**config.mk**
```make
export PLATFORM = asap7
export DESIGN_NAME = sipo_frame_capture
export DESIGN_NICKNAME = d
export VERILOG_FILES = /design/src/rtl/sipo_frame_capture.sv
export SDC_FILE = /design/constraint.sdc
export NUM_CORES = 1
export LEC_CHECK = 0
export BUFFER_PORTS_ARGS = -buffer_cell BUFx2_ASAP7_75t_R
export CAP_MARGIN = 0
export CORE_MARGIN = 1.2
export CORE_UTILIZATION = 49
export CORNER = BC
export DETAILED_ROUTE_END_ITERATION = 12
export GPL_TIMING_DRIVEN = 0
export PLACE_DENSITY = 0.75
export SLEW_MARGIN = 20
export SYNTH_ARGS = -nofsm -noshare
export SYNTH_HDL_FRONTEND = slang
export SYNTH_SLANG_ARGS = --single-unit
```
**constraint.sdc**
```tcl
# times in ps, capacitances in fF
create_clock -name C -period 135 [get_ports C]
set_input_delay 20.25 -clock C [delete_from_list [all_inputs] [get_ports C]]
set_output_delay 20.25 -clock C [all_outputs]
set_load 0.5 [all_outputs]
```
**src/rtl/sipo_frame_capture.sv**
```systemverilog
`default_nettype none
// +------------------------------------------------------------------------+
// | Module  : sipo_frame_capture                                           |
// | Brief   : Serial-in/parallel-out frame capture with a one-word valid/  |
// |           ready holding register and a sticky overrun flag.            |
// | Revision: 1.0                                                          |
// +------------------------------------------------------------------------+
module sipo_frame_capture #(
    parameter int WIDTH     = 8,
    parameter bit MSB_FIRST = 1'b1
) (
    input  logic             C,
    input  logic             RE,
    input  logic             SIN,
    input  logic             SEN,
    output logic [WIDTH-1:0] POUT,
    output logic             PVALID,
    input  logic             PREADY,
    output logic             BUSY,
    output logic             OVF
);

    localparam int CNT_W = $clog2(WIDTH);
    localparam logic [CNT_W-1:0] C_CNT_LAST = CNT_W'(WIDTH - 1);

    typedef enum logic [0:0] {
        EMPTY = 1'b0,
        FULL  = 1'b1
    } hold_state_t;

    hold_state_t      r_state;
    hold_state_t      w_state_nxt;
    logic [WIDTH-1:0] r_shift;
    logic [WIDTH-1:0] w_word;
    logic [CNT_W-1:0] r_cnt;
    logic [CNT_W-1:0] w_cnt_nxt;
    logic [WIDTH-1:0] r_pout;
    logic             r_busy;
    logic             r_ovf;
    logic             w_complete;
    logic             w_load;
    logic             w_ovf_set;

    // Shift register contents with the current SIN already included.
    generate
        if (MSB_FIRST) begin : g_msb_first
            assign w_word = {r_shift[WIDTH-2:0], SIN};
        end else begin : g_lsb_first
            assign w_word = {SIN, r_shift[WIDTH-1:1]};
        end
    endgenerate

    assign w_complete = SEN && (r_cnt == C_CNT_LAST);

    always_comb begin
        w_cnt_nxt = r_cnt;
        if (SEN) begin
            w_cnt_nxt = w_complete ? '0 : r_cnt + CNT_W'(1);
        end
    end

    always_ff @(posedge C) begin
        if (RE) begin
            r_shift <= '0;
            r_cnt   <= '0;
            r_busy  <= 1'b0;
        end else begin
            if (SEN) begin
                r_shift <= w_word;
            end
            r_cnt  <= w_cnt_nxt;
            r_busy <= (w_cnt_nxt != '0);
        end
    end

    always_ff @(posedge C) begin
        if (RE) begin
            r_state <= EMPTY;
        end else begin
            r_state <= w_state_nxt;
        end
    end

    // A full register with no taker drops the incoming word and flags overrun.
    always_comb begin
        w_state_nxt = r_state;
        w_load      = 1'b0;
        w_ovf_set   = 1'b0;
        case (r_state)
            EMPTY: begin
                if (w_complete) begin
                    w_state_nxt = FULL;
                    w_load      = 1'b1;
                end
            end
            FULL: begin
                if (PREADY) begin
                    w_load      = w_complete;
                    w_state_nxt = w_complete ? FULL : EMPTY;
                end else if (w_complete) begin
                    w_ovf_set = 1'b1;
                end
            end
            default: w_state_nxt = EMPTY;
        endcase
    end

    always_ff @(posedge C) begin
        if (RE) begin
            r_pout <= '0;
            r_ovf  <= 1'b0;
        end else begin
            if (w_load) begin
                r_pout <= w_word;
            end
            if (w_ovf_set) begin
                r_ovf <= 1'b1;
            end
        end
    end

    assign POUT   = r_pout;
    assign PVALID = (r_state == FULL);
    assign BUSY   = r_busy;
    assign OVF    = r_ovf;

endmodule
`default_nettype wire

```
==> flow_summary.toml, run 1 <==
[outcome]
status = "finished, violations left"
violations = "negative setup slack"

[global_route]
gr-total-overflow = 0
grtUsageTotal = 0.0431
grt_pass1_vias = 753
grt_pass1_wl_um = 332
grt_max_degree = 13

[timing]
period_minus_slack_ps = 136
grt_setup_unrepaired = "true"
setup_viol = 6
fmax_ghz = 7.34
fin_ws_ps = -1.29
period_share = 1.01
setup_tns_ps = -3.89
slew_violations = 0
hold_violations = 0
relSlewSlack = 0.879
finClkSkew_ps = 2.74
tightest_slew_ps = 38.9
whs_ps = 2.66

[synth]
syn_nets = 98
yosysUniqueCellTypes = 23
synth_cells = 93
yosysMostFrequentCell = "DFFHQNx1"
ys.warnings.count = 1
yosys_register_bits = 21
synth_area_per_cell_um2 = 0.142
ys_seq_area_frac = 0.464
netlist_top_cells_count = "21 x DFFHQNx1, 19 x INVx1, 8 x AND2x2, 8 x AOI221x1, 8 x OA211x2"
async_flop_share = 0
synthTopCellsByArea = "DFFHQNx1 46%, AOI221x1 12%, OA211x2 7.1%, INVx1 6.3%, AND2x2 5.3%"
yosysTopAreaCellShare = 0.464
synth_area_um2 = 13.2
yosys_most_used_dff = "DFFHQNx1"
synth_area_leader_cell = "DFFHQNx1"

[place]
place_hpwl_um = 146
globalplace.congestion = 0.464
port_buffers = 15
post-place-ws_ps = -8.71
placed_cell_area_um2 = 15.4

[cts]
root_buffer = "BUFx2"
numCtsBuffers = 3
cts_tree = "built"
h-tree-depth = 1
insertion_delay_ps = 35
cts_num_sinks = 21
ctsLongestPathBuffers = 2
path_clk_slew_ps = 27

[detailed_routing]
routedWlPerCell_um = 1.27
vias = 840
viasPerCell = 5.49
wl_um = 194
drt_iter0_drc = 15
firstDrtPassIters = 2
route.m4.wl_um = 8
drcViolationCount = 0
route.m3.wl_um = 88
wl_m2_um = 86
drt.antenna.violating_nets = 0

[die]
placeableCoreArea_um2 = 24.9
dieWidth_um = 7.59
fp.dieH_um = 7.59
initial_core_util = 0.529
dieArea_um2 = 57.6
ioPinCount = 16
row_count = 18

[power_and_ir_drop]
power_w = 0.000458
vdd_drop_max_v = 0.0131
powerDensity_mw_per_mm2 = 28100
p_leak_nw = 10.0

[layout]
synthToLayoutAreaGrowth_pct = 23.6
antenna_cells = 0
postLayoutCellArea_um2 = 16.3
nFillCells = 138
nets = 123
layout-drive-gt1-share = 0.470

[worst_setup_path]
startpoint_type = "flip-flop"
crit_path_end_kind = "flip-flop"
cp_max_fo = 8
required_ps = 158
arrival_ps = 159
ff2ff_setup_slack_ps = -1
crit_type = "reg -> reg"

[job]
cap_violations = 0

[hold_path]
hold_path.class = "in -> reg"
## worst paths after layout
kind	start	endpoint	cells past startpoint
setup / recovery	r_cnt[1]	POUT[0]	4
hold / removal	SIN	POUT[0]	3
setup reg to reg	r_cnt[1]	POUT[0]	4
hold reg to reg	OVF	OVF	1
## sequential cells by signal (all words and copies together) (netlist names)
| signal | flops |
|---|---|
| POUT | 8 |
| BUSY | 1 |
| PVALID | 1 |
| OVF | 1 |
| r_cnt | 3 |
| r_shift | 7 |
## what timing repair did
action / CTS / global route
endpoints found under the setup margin: 9 / 9
pin swaps: 3 / 1
setup buffers: 4 / 1
resized for setup: 1 / 1
hold buffers: 0 / 0
## worst max-delay path, stage by stage (launching register included)
cell	delay, ps
DFFHQNx1	47
OR2x2	22
OR4x1	25
BUFx6f	17
AOI221x1	12
## stage by stage
| step | util | cells |
|---|---|---|
| CTS | 0.650 | 152 |
| floorplan | - | 93 |
| detailed placement | 0.618 | 144 |
| global placement | 0.618 | 144 |
| global route | 0.654 | 153 |
| finish | 0.654 | 153 |
## cell usage in the layout, fill, tap and decap left out, types with 2 or more instances in the layout
master and count:
OR4x1 2, DFFHQNx1 20, NOR2x1 2, OR2x2 2, AOI221x1 8, OA211x2 8
NAND2x1 7, INVx1 18, BUFx6f 2, BUFx2 21, AND2x2 8, BUFx3 5
## layer usage
metal,track usage,share of wire,up-vias
M1,-,-,357
M2,0.0977,0.44,432
M3,0.0832,0.45,38
M4,0.0114,0.041,13
M5,0.0182,0.057,0
M6,0,0,0
M7,0,0,-
## kinds of logic after synthesis
| group | after synthesis | synth area share |
|---|---|---|
| AO/OA/AOI/OAI | 20 | 0.234 |
| XOR/XNOR | 1 | 0.0122 |
| buffers and inverters | 25 | 0.103 |
| flip-flops | 21 | 0.464 |
| AND/OR/NAND/NOR | 26 | 0.187 |
## report_power, final
group | total (W) | internal, W | switching [W]
clock network | 0.000155 | 0.0000804 | 0.0000742
registers | 0.000250 | 0.000243 | 0.00000735
logic | 0.0000533 | 0.0000300 | 0.0000232
## final cells by class
type                    count  area [µm²]  area share
plain buffers               5       0.510      0.0313
clock buffers               4       0.452      0.0277
inverters                  20       0.919      0.0563
multi-input cells          47        5.72       0.350
flip-flops and latches     21        6.14       0.376
well taps                  36        1.05      0.0643
repair buffers             20        1.53      0.0938
(Power assumes the default switching activity.)
==> run 2: changes to the inputs <==
--- a/config.mk
+++ b/config.mk
@@ -5,10 +5,11 @@
 export SDC_FILE = /design/constraint.sdc
 export NUM_CORES = 1
 export LEC_CHECK = 0
+export ABC_AREA = 1
 export BUFFER_PORTS_ARGS = -buffer_cell BUFx2_ASAP7_75t_R
 export CAP_MARGIN = 0
 export CORE_MARGIN = 1.2
-export CORE_UTILIZATION = 49
+export CORE_UTILIZATION = 50
 export CORNER = BC
 export DETAILED_ROUTE_END_ITERATION = 12
 export GPL_TIMING_DRIVEN = 0
==> run 2 against run 1 <==
The run now ends clean. Clock-buffer cell count stayed put. Synthesized area is 11% higher. Critical path depth is 1 higher. Worst setup slack better by 3.8 ps. Clock power is 28% lower. Sequential power is 2% lower. Critical endpoint unchanged. Highest routed layer unchanged.
==> flow_summary.toml, run 2 <==
[outcome]
status = "finished, final reports clean"

[cts]
root_buffer = "BUFx2"
numCtsBuffers = 3
insertion_delay_ps = 34
cts_num_sinks = 21
h-tree-depth = 1
cts_tree = "built"
ctsLongestPathBuffers = 2
path_clk_slew_ps = 25

[layout]
nFillCells = 160
layout_common_cells = "21 x DFFHQNx1, 21 x BUFx2, 20 x INVx1"
antenna_cells = 0
synthToLayoutAreaGrowth_pct = 20.7
layout-drive-gt1-share = 0.409
largest_reg_flops = 8
nets = 133

[power_and_ir_drop]
powerDensity_mw_per_mm2 = 23300
pwr-share-clk = 0.269
netSwitchingPower_w = 0.000106
vdd_drop_max_v = 0.0114
p_seq_frac = 0.597
combPwrFrac = 0.134
p_leak_nw = 10.6
switching_share = 0.257
power_w = 0.000412
p_int_w = 0.000306

[worst_setup_path]
required_ps = 160
arrival_ps = 158
ff2ff_setup_slack_ps = 2
r2r_start = "r_cnt[0]"
max_stage_delay_ps = 43
startpoint_type = "flip-flop"
cp_max_fo = 4
r2r_end = "POUT[0]"
cp_slowest_cell = "DFFHQNx1"
cp.depth = 5
crit_path_cell_trace = "BUFx3, NOR2x2, NAND3x1, OAI21x1, AOI21x1"
cp_top_family = "flip-flops"
ff2ff_path_depth = 5
crit_path_end_kind = "flip-flop"
crit_type = "reg -> reg"
path_buf_inv = 1

[global_route]
grtUsageTotal = 0.0466
grt_max_degree = 12
gr-total-overflow = 0
grt_pass1_vias = 837
grt_pass1_wl_um = 364

[timing]
fmax_ghz = 7.55
whs_ps = 5.47
fin_ws_ps = 2.48
finClkSkew_ps = 2.34
period_minus_slack_ps = 133
slew_violations = 0
setup_viol = 0
hold_violations = 0
period_share = 0.982
relSlewSlack = 0.847
tightest_slew_ps = 48.8
grt_setup_unrepaired = "true"
setup_tns_ps = 0

[detailed_routing]
route.m3.wl_um = 96
wl_m2_um = 83
drt_iter0_drc = 17
wl_um = 205
drt.antenna.violating_nets = 0
drcViolationCount = 0
route.m4.wl_um = 18
vias = 891
routedWlPerCell_um = 1.24
firstDrtPassIters = 2
viasPerCell = 5.40

[synth]
ys.warnings.count = 1
syn_nets = 108
yosysUniqueCellTypes = 19
synth_area_per_cell_um2 = 0.142
netlist_top_cells_count = "22 x INVx1, 21 x DFFHQNx1, 16 x OA21x2"
synth_area_um2 = 14.6
yosysMostFrequentCell = "INVx1"
yosys_register_bits = 21
ys_seq_area_frac = 0.419
yosys_most_used_dff = "DFFHQNx1"
yosysTopAreaCellShare = 0.419
synthTopCellsByArea = "DFFHQNx1 42%, OA21x2 11%, NAND3x1 8.8%, AOI21x1 7.2%, INVx1 6.6%"
synth_area_leader_cell = "DFFHQNx1"
async_flop_share = 0
synth_cells = 103

[hold_path]
hold_path_end = "r_cnt[0]"
hold_depth = 3
hold_path.class = "in -> reg"
worstHoldStart = "SEN"

[die]
fp.dieH_um = 7.81
initial_core_util = 0.533
ioPinCount = 16
dieArea_um2 = 61.0
row_count = 19
placeableCoreArea_um2 = 27.4
dieWidth_um = 7.81

[place]
port_buffers = 14
post-place-ws_ps = -10.0
place_hpwl_um = 156
globalplace.congestion = 0.462

[job]
cap_violations = 0
[run 2: cell types whose count changed after synthesis, sizes merged, moves of 3 or more]
cell / change
INV: +4
AOI21: +8
OA211: -8
NAND3: +9
AOI221: -8
OA21: +15
OR4: -3
AND2: -8
NAND2: -3
OAI21: +8
[run 2: per-stage QoR]
stage,instances,instance area (µm²),util
floorplan,103,14.6,-
global placement,155,16.8,0.611
detailed placement,155,16.8,0.611
CTS,161,17.3,0.632
global route,165,17.7,0.644
finish,165,17.7,0.644
[run 2: worst max-delay path by stage]
stage	from	endpoint	slack [ps]
after floorplan	r_cnt[0]	POUT[0]	-2
after global placement	r_cnt[0]	POUT[7]	-8
after detailed placement	r_cnt[0]	POUT[6]	-10
after CTS	PVALID	POUT[7]	0.3
after global routing	r_cnt[0]	POUT[0]	-3
final	r_cnt[0]	POUT[0]	2
[run 2: repair_timing]
| item | 4_1_cts | 5_1_grt |
|---|---|---|
| hold buffers | 0 | 1 |
| gates cloned | 1 | 0 |
| pin swaps | 2 | 2 |
| endpoints found under the hold margin | 0 | 1 |
| setup buffers | 1 | 3 |
| setup endpoints to repair | 10 | 9 |
| gates resized for setup | 2 | 0 |
[run 2: final cells by class]
class | instances | area, µm² | share of cell area
timing repair buffer | 19 | 1.44 | 0.0818
clock buffer | 4 | 0.292 | 0.0165
buffer | 3 | 0.408 | 0.0231
sequential | 21 | 6.12 | 0.347
inverter | 24 | 1.21 | 0.0685
tap | 38 | 1.11 | 0.0628
multi-input combinational | 56 | 7.07 | 0.400
[run 2: worst min-delay path, stage by stage]
cell,delay [ps]
BUFx12f,11
NAND2x2,9
AND3x1,12
[run 2: routing by layer]
metal	vias to the layer above	share of wire	GRT usage
M7	-	0	0
M6	0	0	0
M5	0	0.034	0.0240
M4	6	0.088	0.0138
M3	29	0.47	0.0860
M2	480	0.40	0.106
M1	376	-	-
[run 2: kinds of logic (layout without fill, tap and decap cells)]
group,count (synthesis),in the layout,share of synthesized area
buffers and inverters,27,50,0.109
and+or+nand+nor,20,21,0.203
DFF,21,21,0.419
AOI/OAI and AO/OA,34,34,0.257
xor gates and xnor gates,1,1,0.0120
[run 2: power groups by stage]
stage | Sequential, W | Clock (W) | Combinational (W)
detailed placement | 0.000256 | 0 | 0.0000511
finish | 0.000246 | 0.000111 | 0.0000550
global route | 0.000247 | 0.000118 | 0.0000579
CTS | 0.000246 | 0.000112 | 0.0000545
global placement | 0.000256 | 0 | 0.0000505
floorplan | 0.000255 | 0 | 0.0000440
==> run 3: changes to the inputs <==
--- a/config.mk
+++ b/config.mk
@@ -8,7 +8,7 @@
 export ABC_AREA = 1
 export BUFFER_PORTS_ARGS = -buffer_cell BUFx2_ASAP7_75t_R
 export CAP_MARGIN = 0
-export CORE_MARGIN = 1.2
+export CORE_ASPECT_RATIO = 0.9
 export CORE_UTILIZATION = 50
 export CORNER = BC
 export DETAILED_ROUTE_END_ITERATION = 12
==> run 3 against run 2 <==
Die area down 9.9%. Highest routed layer unchanged. Sequential share of layout area decreased by 1.2 points. Global-route usage up 0.79 points. Power increased by 2.1%. Non-clock buffer count is 5 higher. Critical endpoint is now BUSY. Critical path type unchanged. Worst setup slack got worse by 2.0 ps. Clock-buffer cell count did not move. Clock skew down 0.91 ps. Routed wire length is 12% higher. Clock power is essentially flat.
==> flow_summary.toml, run 3 (same netlist as run 2, synthesis figures left out) <==
[outcome]
status = "finished, final reports clean"

[detailed_routing]
vias = 935
routedWlPerCell_um = 1.36
viasPerCell = 5.53
drt.antenna.violating_nets = 0
firstDrtPassIters = 2
drcViolationCount = 0
wl_um = 229
drt_iter0_drc = 27

[worst_setup_path]
r2r_start = "r_cnt[0]"
ff2ff_setup_slack_ps = 0.5
crit_type = "reg -> reg"
crit_path_end_kind = "flip-flop"
startpoint_type = "flip-flop"
r2r_end = "BUSY"
ff2ff_path_depth = 5
arrival_ps = 159
cp_max_fo = 3
required_ps = 159

[global_route]
grt_max_degree = 12
use_m4 = 0.0121
grtUsageTotal = 0.0546
gr-total-overflow = 0
grt_pass1_wl_um = 378
grt_use_m3 = 0.0999
gr-usage-m2 = 0.123
grt_pass1_vias = 850
top_usage_layer = "M2"

[die]
ioPinCount = 16
row_count = 18
initial_core_util = 0.531
placeableCoreArea_um2 = 27.6
fp.dieH_um = 7.13
dieArea_um2 = 54.9
dieWidth_um = 7.70

[layout]
antenna_cells = 0
synthToLayoutAreaGrowth_pct = 25.5
nets = 139
nFillCells = 143
layout_commonest_cell = "BUFx2"
layout-drive-gt1-share = 0.451
largest_reg_flops = 8
layout_common_cells = "21 x BUFx2, 20 x INVx1, 19 x DFFHQNx1"
utilization = 0.666
seq_area_um2 = 6.15
final_cells = 169
multi_input_area_um2 = 7.36

[cts]
cts_tree = "built"
path_clk_slew_ps = 27
numCtsBuffers = 3
h-tree-depth = 1
ctsLongestPathBuffers = 2
insertion_delay_ps = 34
root_buffer = "BUFx2"
cts_num_sinks = 21

[place]
place_hpwl_um = 151
dp.cells = 153
post-place-ws_ps = -10.2
port_buffers = 14
globalplace.congestion = 0.457

[timing]
slew_violations = 0
period_minus_slack_ps = 134
fin_ws_ps = 0.511
period_share = 0.996
setup_viol = 0
tightest_slew_ps = 50.9
relSlewSlack = 0.841
fmax_ghz = 7.44
finClkSkew_ps = 1.44
hold_violations = 0
grt_setup_unrepaired = "true"
setup_tns_ps = 0

[power_and_ir_drop]
powerDensity_mw_per_mm2 = 22900
p_leak_nw = 11.4
power_w = 0.000420
vdd_drop_max_v = 0.0116

[hold_path]
hold_depth = 3
hold_path.class = "in -> reg"
hold_path_end = "r_shift[4]"
worstHoldStart = "SEN"

[job]
cap_violations = 0
## run 3: power breakdown
group | internal, W | switching (W) | leakage [nW]
clock network | 0.0000398 | 0.0000721 | 0.174
registers | 0.000242 | 0.00000398 | 3.51
logic | 0.0000277 | 0.0000342 | 7.71
## run 3: layer usage
layer,vias to the layer above,wire [µm]
M2,500,94
M5,0,10
M4,11,15
M1,388,-
M3,36,108
M6,0,0
M7,-,0
## run 3: worst max path at each step
stage                  start      end  slack [ps]  cells after the start
floorplan           r_cnt[0]  POUT[0]          -2                      5
global placement    r_cnt[0]  POUT[7]          -9                      5
detailed placement  r_cnt[0]  POUT[7]         -10                      5
CTS                   PVALID  POUT[7]         0.6                      4
global route        r_cnt[0]     BUSY          -4                      5
finish              r_cnt[0]     BUSY         0.5                      5
## run 3: metrics by stage
stage	area (µm²)	hold slack, ps
final	18.4	6.42
after global routing	18.4	5.76
after CTS	17.4	0.969
after detailed placement	16.7	40.4
after global placement	16.7	40.0
after floorplan	14.6	25.4
## run 3: what timing repair did
action | 4_1_cts | 5_1_grt
gates resized for setup | 2 | 3
endpoints found under the hold margin | 0 | 1
setup buffers | 2 | 7
pin swaps | 2 | 5
setup endpoints to repair | 10 | 11
gates cloned | 1 | 1
hold buffers | 0 | 1
## run 3: area by class of cell
type,count,area share
multi-input cells,57,0.401
flip-flops and latches,21,0.335
repair buffers,24,0.102
inverters,24,0.0659
well taps,36,0.0572
plain buffers,3,0.0222
clock buffers,4,0.0159
## run 3: critical path, cell delays in order, from the launching register on
cell      delay (ps)
DFFHQNx1          45
BUFx3             18
NOR2x2            16
NAND2x2           12
XOR2x1            22
AOI21x1           10
